<file path="src/rtl/normalizador_redondeo_if.sv">
// Handshake bundle between the multiplier datapath and the normalize/round/pack
// stage: operand side (signo, exp_sum, prod, zero_in, in_valid/in_ready) and
// result side (resultado, flags, out_valid/out_ready).
interface normalizador_redondeo_if;
    logic        signo;
    logic [9:0]  exp_sum;
    logic [47:0] prod;
    logic        zero_in;
    logic        in_valid;
    logic        in_ready;
    logic [31:0] resultado;
    logic        overflow;
    logic        underflow;
    logic        inexact;
    logic        out_valid;
    logic        out_ready;

    // Upstream/downstream view: drives operands and consumes results.
    modport master (
        output signo, exp_sum, prod, zero_in, in_valid, out_ready,
        input  in_ready, resultado, overflow, underflow, inexact, out_valid
    );

    // Stage view: accepts operands and produces the packed result.
    modport slave (
        input  signo, exp_sum, prod, zero_in, in_valid, out_ready,
        output in_ready, resultado, overflow, underflow, inexact, out_valid
    );
endinterface

</file>
<file path="src/rtl/normalizador_redondeo.sv">
// Normalize, round (nearest, ties to even) and pack stage of the binary32
// multiplier. Four-state sequence IDLE -> NORM -> ROUND -> OUT; the result and
// flags are registered on entry to OUT and held until the consumer takes them.
module normalizador_redondeo (
    input  logic                         clk,
    input  logic                         rst,
    normalizador_redondeo_if.slave       bus
);

    typedef enum logic [1:0] {
        IDLE  = 2'd0,
        NORM  = 2'd1,
        ROUND = 2'd2,
        OUT   = 2'd3
    } state_t;

    state_t state_r;
    state_t state_s;

    // Captured operands
    logic               signo_r;
    logic               zero_r;
    logic signed [9:0]  exp_r;
    logic [47:0]        prod_r;

    // Normalized mantissa and rounding bits
    logic [22:0]        mant_r;
    logic               guard_r;
    logic               sticky_r;

    // Registered outputs
    logic [31:0]        resultado_r;
    logic               overflow_r;
    logic               underflow_r;
    logic               inexact_r;
    logic               in_ready_r;
    logic               out_valid_r;

    // Combinational helpers
    logic [22:0]        norm_mant_s;
    logic               norm_guard_s;
    logic               norm_sticky_s;
    logic signed [9:0]  norm_exp_s;
    logic               round_up_s;
    logic [23:0]        mant_inc_s;
    logic signed [9:0]  exp_fin_s;
    logic [31:0]        res_s;
    logic               overflow_s;
    logic               underflow_s;
    logic               inexact_s;

    // OR of the bits below the guard position; true when anything nonzero is lost.
    function automatic logic sticky_of(input logic [22:0] bits);
        sticky_of = |bits;
    endfunction

    // State register; reset has priority over any handshake.
    always_ff @(posedge clk) begin
        if (rst) begin
            state_r <= IDLE;
        end else begin
            state_r <= state_s;
        end
    end

    // Next-state logic for the IDLE/NORM/ROUND/OUT sequence.
    always_comb begin
        state_s = state_r;
        case (state_r)
            IDLE: begin
                if (bus.in_valid) begin
                    state_s = NORM;
                end else begin
                    state_s = IDLE;
                end
            end
            NORM:  state_s = ROUND;
            ROUND: state_s = OUT;
            OUT: begin
                if (bus.out_ready) begin
                    state_s = IDLE;
                end else begin
                    state_s = OUT;
                end
            end
            default: state_s = IDLE;
        endcase
    end

    // Normalization: a product in [2,4) shifts one place right and bumps the exponent.
    always_comb begin
        norm_mant_s   = 23'd0;
        norm_guard_s  = 1'b0;
        norm_sticky_s = 1'b0;
        norm_exp_s    = exp_r;
        if (prod_r[47]) begin
            norm_mant_s   = prod_r[46:24];
            norm_guard_s  = prod_r[23];
            norm_sticky_s = sticky_of(prod_r[22:0]);
            norm_exp_s    = exp_r + 10'sd1;
        end else begin
            norm_mant_s   = prod_r[45:23];
            norm_guard_s  = prod_r[22];
            norm_sticky_s = sticky_of({1'b0, prod_r[21:0]});
            norm_exp_s    = exp_r;
        end
    end

    // Rounding plus exception selection; zero operand beats overflow beats underflow.
    always_comb begin
        round_up_s  = guard_r & (sticky_r | mant_r[0]);
        mant_inc_s  = {1'b0, mant_r} + {23'd0, round_up_s};
        exp_fin_s   = exp_r + $signed({9'd0, mant_inc_s[23]});
        res_s       = 32'd0;
        overflow_s  = 1'b0;
        underflow_s = 1'b0;
        inexact_s   = 1'b0;
        if (zero_r) begin
            res_s = {signo_r, 31'd0};
        end else if (exp_fin_s >= 10'sd255) begin
            res_s      = {signo_r, 8'hFF, 23'd0};
            overflow_s = 1'b1;
            inexact_s  = 1'b1;
        end else if (exp_fin_s <= 10'sd0) begin
            res_s       = {signo_r, 31'd0};
            underflow_s = 1'b1;
            inexact_s   = 1'b1;
        end else begin
            // On a rounding carry the low 23 bits of mant_inc_s are already zero.
            res_s     = {signo_r, exp_fin_s[7:0], mant_inc_s[22:0]};
            inexact_s = guard_r | sticky_r;
        end
    end

    // Datapath registers: capture in IDLE, normalize in NORM, pack in ROUND.
    always_ff @(posedge clk) begin
        if (rst) begin
            signo_r     <= 1'b0;
            zero_r      <= 1'b0;
            exp_r       <= 10'sd0;
            prod_r      <= 48'd0;
            mant_r      <= 23'd0;
            guard_r     <= 1'b0;
            sticky_r    <= 1'b0;
            resultado_r <= 32'd0;
            overflow_r  <= 1'b0;
            underflow_r <= 1'b0;
            inexact_r   <= 1'b0;
            in_ready_r  <= 1'b1;
            out_valid_r <= 1'b0;
        end else begin
            in_ready_r  <= (state_s == IDLE);
            out_valid_r <= (state_s == OUT);
            case (state_r)
                IDLE: begin
                    if (bus.in_valid) begin
                        signo_r <= bus.signo;
                        zero_r  <= bus.zero_in;
                        exp_r   <= $signed(bus.exp_sum);
                        prod_r  <= bus.prod;
                    end
                end
                NORM: begin
                    mant_r   <= norm_mant_s;
                    guard_r  <= norm_guard_s;
                    sticky_r <= norm_sticky_s;
                    exp_r    <= norm_exp_s;
                end
                ROUND: begin
                    resultado_r <= res_s;
                    overflow_r  <= overflow_s;
                    underflow_r <= underflow_s;
                    inexact_r   <= inexact_s;
                end
                default: begin
                end
            endcase
        end
    end

    assign bus.in_ready  = in_ready_r;
    assign bus.out_valid = out_valid_r;
    assign bus.resultado = resultado_r;
    assign bus.overflow  = overflow_r;
    assign bus.underflow = underflow_r;
    assign bus.inexact   = inexact_r;

endmodule

</file>
<file path="src/flat_wrapper.sv">
// flat-port wrapper written by rule: the top's interface ports become plain ports
module normalizador_redondeo_flat 
  (clk, rst, bus_signo, bus_exp_sum, bus_prod, bus_zero_in, bus_in_valid, bus_out_ready, bus_in_ready, bus_resultado, bus_overflow, bus_underflow, bus_inexact, bus_out_valid);
  normalizador_redondeo_if bus_i ();
  input  logic clk;
  input  logic rst;
  input wire logic [$bits(bus_i.signo)-1:0] bus_signo;
  input wire logic [$bits(bus_i.exp_sum)-1:0] bus_exp_sum;
  input wire logic [$bits(bus_i.prod)-1:0] bus_prod;
  input wire logic [$bits(bus_i.zero_in)-1:0] bus_zero_in;
  input wire logic [$bits(bus_i.in_valid)-1:0] bus_in_valid;
  input wire logic [$bits(bus_i.out_ready)-1:0] bus_out_ready;
  output wire logic [$bits(bus_i.in_ready)-1:0] bus_in_ready;
  output wire logic [$bits(bus_i.resultado)-1:0] bus_resultado;
  output wire logic [$bits(bus_i.overflow)-1:0] bus_overflow;
  output wire logic [$bits(bus_i.underflow)-1:0] bus_underflow;
  output wire logic [$bits(bus_i.inexact)-1:0] bus_inexact;
  output wire logic [$bits(bus_i.out_valid)-1:0] bus_out_valid;
  assign bus_i.signo = bus_signo;
  assign bus_i.exp_sum = bus_exp_sum;
  assign bus_i.prod = bus_prod;
  assign bus_i.zero_in = bus_zero_in;
  assign bus_i.in_valid = bus_in_valid;
  assign bus_i.out_ready = bus_out_ready;
  assign bus_in_ready = bus_i.in_ready;
  assign bus_resultado = bus_i.resultado;
  assign bus_overflow = bus_i.overflow;
  assign bus_underflow = bus_i.underflow;
  assign bus_inexact = bus_i.inexact;
  assign bus_out_valid = bus_i.out_valid;
  normalizador_redondeo u_core (.clk(clk), .rst(rst), .bus(bus_i));
endmodule
</file>
<file path="config.mk">
export PLATFORM = asap7
export DESIGN_NAME = normalizador_redondeo_flat
export DESIGN_NICKNAME = d
export VERILOG_FILES = /design/src/rtl/normalizador_redondeo_if.sv /design/src/rtl/normalizador_redondeo.sv /design/src/flat_wrapper.sv
export SDC_FILE = /design/constraint.sdc
export NUM_CORES = 1
export LEC_CHECK = 0
export BUFFER_PORTS_ARGS = -buffer_cell BUFx2_ASAP7_75t_R
export CAP_MARGIN = 20
export CORE_MARGIN = 1
export CORE_UTILIZATION = 62
export CORNER = TC
export DETAILED_ROUTE_END_ITERATION = 10
export GPL_TIMING_DRIVEN = 0
export PLACE_DENSITY = 0.93
export SLEW_MARGIN = 20
export SYNTH_ARGS = -nofsm -noshare
export SYNTH_HDL_FRONTEND = slang
export SYNTH_SLANG_ARGS = --single-unit
</file>
<file path="constraint.sdc">
# times in ps, capacitances in fF
create_clock -name clk -period 1045 [get_ports clk]
set_input_delay 209 -clock clk [delete_from_list [all_inputs] [get_ports clk]]
set_output_delay 209 -clock clk [all_outputs]
set_load 2 [all_outputs]
</file>
; ---- Yosys cells after proc, flatten, opt, wreduce, memory -nomap -nowiden
; Cells that the tools add are included.
[classes]
n_addsub = 3
magnitude_cmp = 2
eq_ne = 6
n_mux = 20
n_bitwise = 3
reduce_logical = 7
[ops]
columns = cell, n
row1 = 2-to-1 mux 31 bit, 3
row2 = adder 23 x 1 -> 24 bit, 1
row3 = 2-to-1 mux 23 bit, 1
row4 = OR reduction 23 bit, 1
row5 = OR reduction 22 bit, 1
row6 = 2-to-1 mux 10 bit, 2
row7 = one-hot mux 10 bit (2 select lines), 1
row8 = 2-to-1 mux 1 bit, 11
row9 = adder 10 x 2 -> 10 bit, 1
row10 = adder 10 x 2 -> 10 bit (second input constant), 1
row11 = >= comparator 10 x 9 -> 1 bit (second input constant), 1
row12 = less-or-equal comparator 10 x 1 -> 1 bit (second input constant), 1
row13 = one-hot mux 2 bit (4 select lines), 1
row14 = == test 2 bit (second input constant), 3
row15 = logical NOT 2 bit, 2
row16 = AND reduction 3 bit, 1
row17 = == test 2 x 1 -> 1 bit (second input constant), 1
row18 = 2-to-1 mux 2 bit, 1
row19 = != test 2 x 1 -> 1 bit (second input constant), 1
row20 = != test 2 bit (second input constant), 1
row21 = OR 1 bit, 2
row22 = AND reduction 2 bit, 1
row23 = nonzero test 2 bit, 1
row24 = AND 1 bit, 1
[totals]
reg_bits = 124
input_bits = 64
out_inout_bits = 37
wordCells = 55

; ---- Longest topological paths before layout
[depth]
ltp_word = 8
mapped_depth = 11
ltp_nobuf = 7

; ---- Worst setup path before layout
; No wires, ideal clock.
[synth_timing]
kind = register to register
start = register u_core.mant_r[11]
end = register u_core.resultado_r[10], in the netlist u_core.bus.resultado[10]
setup_ps = 20.1
t_arrival_ps = 384.0
required_ps = 1024.9
path_slack_ps = 640.9
stages_incl_launch_ff = 11
n_path_buf = 3
period_less_slack_ps = 404.1
path_cell_list = DFFHQNx1 OR4x1 OR4x2 BUFx3 OR3x1 XNOR2x2 NAND2x1 OR4x1 BUFx6f BUFx12f OAI22x1
[synth_via]
elab_chain_cells = 6
word_cells_on_any_way = 7
cone_classes = add/sub (2) / order compare (2) / mux (3)
[synth_rtl]
columns = element, line
row1 = from (decl), normalizador_redondeo.sv:27  ; logic [22:0] mant_r;
row2 = from (signal assigned), normalizador_redondeo.sv:164  ; mant_r <= norm_mant_s;
row3 = adder 23 x 1 -> 24 bit (*), normalizador_redondeo.sv:112  ; mant_inc_s = {1'b0, mant_r} + {23'd0, round_up_s};
row4 = adder 10 x 2 -> 10 bit (*), normalizador_redondeo.sv:113  ; exp_fin_s = exp_r + $signed({9'd0, mant_inc_s[23]});
row5 = less-or-equal comparator 10 x 1 -> 1 bit, normalizador_redondeo.sv:124  ; end else if (exp_fin_s <= 10'sd0) begin
row6 = 2-to-1 mux 31 bit, normalizador_redondeo.sv:124
row7 = 2-to-1 mux 31 bit (*), normalizador_redondeo.sv:120  ; end else if (exp_fin_s >= 10'sd255) begin
row8 = 2-to-1 mux 31 bit (*), normalizador_redondeo.sv:118  ; if (zero_r) begin
row9 = to (signal assigned), normalizador_redondeo.sv:170  ; resultado_r <= res_s;
row10 = to (decl), normalizador_redondeo.sv:32  ; logic [31:0] resultado_r;
; Mark *: on every way between the ends. The rest lies on a longest branch, timed or not.
; A chain may end at the register's enable or synchronous reset.

; ---- Final worst setup path
[layout_timing]
start = register u_core.mant_r[11]
end = register u_core.resultado_r[12], in the netlist u_core.bus.resultado[12]
[layout_via]
elab_chain_cells = 6
word_cells_on_any_way = 7
cone_classes = add/sub (2) / order compare (2) / mux (3)
[layout_rtl]
columns = element, line
row1 = adder 23 x 1 -> 24 bit (*), normalizador_redondeo.sv:112
row2 = adder 10 x 2 -> 10 bit, normalizador_redondeo.sv:113
row3 = less-or-equal comparator 10 x 1 -> 1 bit, normalizador_redondeo.sv:124
row4 = 2-to-1 mux 31 bit, normalizador_redondeo.sv:124
row5 = 2-to-1 mux 31 bit (*), normalizador_redondeo.sv:120
row6 = 2-to-1 mux 31 bit (*), normalizador_redondeo.sv:118
; Marks and branches as above.

==> summary.md <==
| Metric | Value |
|---|---|
| Outcome | finished clean |
| Crit share post-route | 0.421 |
| Io pins | 101 |
| Crit Path Max Fanout | 10 |
| M4 usage | 0.0378 |
| Setup TNS | 0 ps |
| Setup Buffers After CTS | 0 |
| Fmax | 2270 MHz |
| CP peak stage delay | approximately 73 ps |
| All-Layer GR Usage | 0.114 |
| Worst-Margin Slew | 73.1 ps |
| Final setup viols | 0 |
| DRT iter0 DRCs | 187 |
| DR pass1 iterations | 3 |
| Final Hold Viols | 0 |
| Yosys reg bits | 124 |
| Post-CTS Hold Fix Bufs | 0 |
| H-Tree Depth | 4 |
| Die Width | 14.0 um |
| Critical path endpoint category | flip-flop |
| Final layout net count | 828 |
| Worst endpoint required time | 1111 ps |
| Delay-heaviest family, CP | simple AND/OR/NAND/NOR gates |
| Cts repair resizes | 0 |
| Layout cell share with drive strength beyond 1 | 0.450 |
| Most frequent cells in the layout | BUFx2, DFFHQNx1, OA211x2, NAND2x1, INVx1 |
| Initial Util | 0.627 |
| Max Cap Viol | 0 |
| Placed Cells incl. Taps | 833 |
| Synthesized net count | just over 700 |
| Tmin final | 440 ps |
| Core area | roughly 140 um2 |
| CP most frequent cell | OR4x1 |
| Count of cell types in the netlist | 37 |
| Number of synthesis warnings | 1 |
| Main synth FF type | DFFHQNx1 |
| Chip Height | 14.0 um |
| Grt ovf | 0 |
| Avg Synthesized Cell Area | 0.138 um2 |
| Final wirelength | 1770 um |
| Post-route insts no fill | 863 |
| Max Clock Skew | 4.53 ps |
| Seq/Total Area, Yosys | 0.407 |
| Wirelength per Cell | 2.05 um |
| CTS sink cnt | 124 |
| Mapped Cells | around 650 |
| First-pass GRT wire length | 2880 um |
| Max-slew violations | 0 |
| Slowest CP cell | DFFHQNx1 |
| Area growth from synthesis to layout | 17.3% |
| Async set-reset flop share out of synthesis | 0 |
| Antenna Nets Post-Route | 0 |
| GP Congestion | 0.551 |
| CTS buffer count | 17 |
| PwrDens | 4390 nW/um2 |
| Setup crit start kind | flip-flop |
| Via count | 6517 |
| Most common cell after layout, fill and taps aside | BUFx2 |
| Worst hold path type | flip-flop to flip-flop |
| Fill cells | around 620 |
| Class of the most critical setup path | flip-flop to flip-flop |
| Clock Tree Buf Depth | 2 |
| DRC errors left | 0 |
| Slew margin rel. | 0.771 |
| Maximum VDD drop | 1.17 mV |
| Arrival @ worst endpoint | 506 ps |
| Leakage Power | 94.0 nW |
| M3 track demand over resource | 0.224 |
| Post-DP Area | 98.6 um2 |
| Vias in the first global route | 6090 |
| Largest net degree at the start of global routing | 17 |
| Worst Path Buf+Inv | 3 |
| M2 usage | 0.257 |
| Post-Syn Area | 88.8 um2 |
| DIE AREA | between 150 and 200 um2 |
| Port bufs | 99 |
| CTS root buf | BUFx4 |
| HPWL Detailed | roughly 1300 um |
| CTS tree | done |
| Number of vias per cell | 7.55 |
| Final Cell Area | roughly 100 um2 |
| ANT cells | 0 |
| Worst-path cell chain | OR4x1 -> OR4x2 -> BUFx3 -> OR3x1 -> XNOR2x2 -> NAND2x1 -> OR4x1 -> BUFx6f -> BUFx12f -> OAI22x1 |
| Total power | around 460 uW |
| Row cnt | 44 |
| Clock slew at reported path FFs | 14 ps |
| Unrepaired setup endpoints after global routing | false |
| Busiest layer in global routing | M2 |
| Clock latency at the later pin of the worst-skew pair | 83 ps |
## synth_stat cells, drive strengths merged, types with 2 or more instances
cell type,instances,area (um2)
DFFHQN,124,36.2
OA211,79,9.21
NAND2,67,5.92
INV,60,2.62
BUF,54,4.67
OR2,33,2.89
AO21,26,2.27
OR3,25,2.19
AOI211,24,4.20
OAI22,24,3.50
XNOR2,22,3.53
OR4,15,1.56
AND2,13,1.14
OAI21,13,1.52
AND3,11,0.977
AND4,9,0.933
AO32,9,1.05
OA21,9,0.919
NOR2,8,0.700
AO22,6,0.787
AOI21,5,0.583
AO221,2,0.292
XOR2,2,0.321
## state kept, by name, summed over array words and instances (netlist names), 2 cells and up
register	cells
u_core.prod_r	48
u_core.bus.resultado	32
u_core.mant_r	23
u_core.exp_r	10
u_core.state_r	2
## power by group
part	total, mW	internal, mW	switching, mW
Combinational	0.108	0.0536	0.0542
Sequential	0.188	0.171	0.0175
Clock	0.162	0.106	0.0553
## cell families (layout without fill, tap and decap cells)
kind of cell	count (synthesis)	after routing	share of synthesized area
AO/OA/AOI/OAI	201	201	0.281
AND/OR/NAND/NOR	183	183	0.186
flip-flops	124	124	0.407
buffers and inverters	114	243	0.0821
XOR/XNOR	24	24	0.0433
## path summary, 6_finish.rpt
kind	from	to	slack, ps	cells past startpoint
setup reg to reg	u_core.mant_r[11]	u_core.bus.resultado[12]	605	10
setup / recovery	u_core.mant_r[11]	u_core.bus.resultado[12]	605	10
hold reg to reg	u_core.bus.resultado[11]	u_core.bus.resultado[11]	52	1
hold / removal	u_core.bus.resultado[11]	u_core.bus.resultado[11]	52	1
## per-stage QoR
stage	setup slack, ps	hold slack, ps	util
detailed placement	616	52.0	0.696
CTS	609	52.1	0.735
global placement	620	51.8	0.696
global route	593	52.9	0.735
finish	605	52.0	0.735
floorplan	641	50.6	-
## per-layer routing
layer	part of all wire	wire length, um
M4	0.12	205
M5	0.031	55
M3	0.49	861
M7	0	0
M2	0.37	646
M6	0	0
## cell type report
| cell class | count | area [um2] | area share |
|---|---|---|---|
| Tap cell | 88 | 2.57 | 0.0246 |
| Clock buffer | 28 | 5.42 | 0.0521 |
| Inverter | 60 | 2.62 | 0.0252 |
| Multi-Input combinational cell | 408 | 45.4 | 0.436 |
| Timing Repair Buffer | 99 | 7.22 | 0.0693 |
| Buffer | 54 | 4.67 | 0.0448 |
| Sequential cell | 124 | 36.2 | 0.347 |
| Clock inverter | 2 | 0.146 | 0.00140 |
Note: power is estimated with default switching activity, not from simulation.
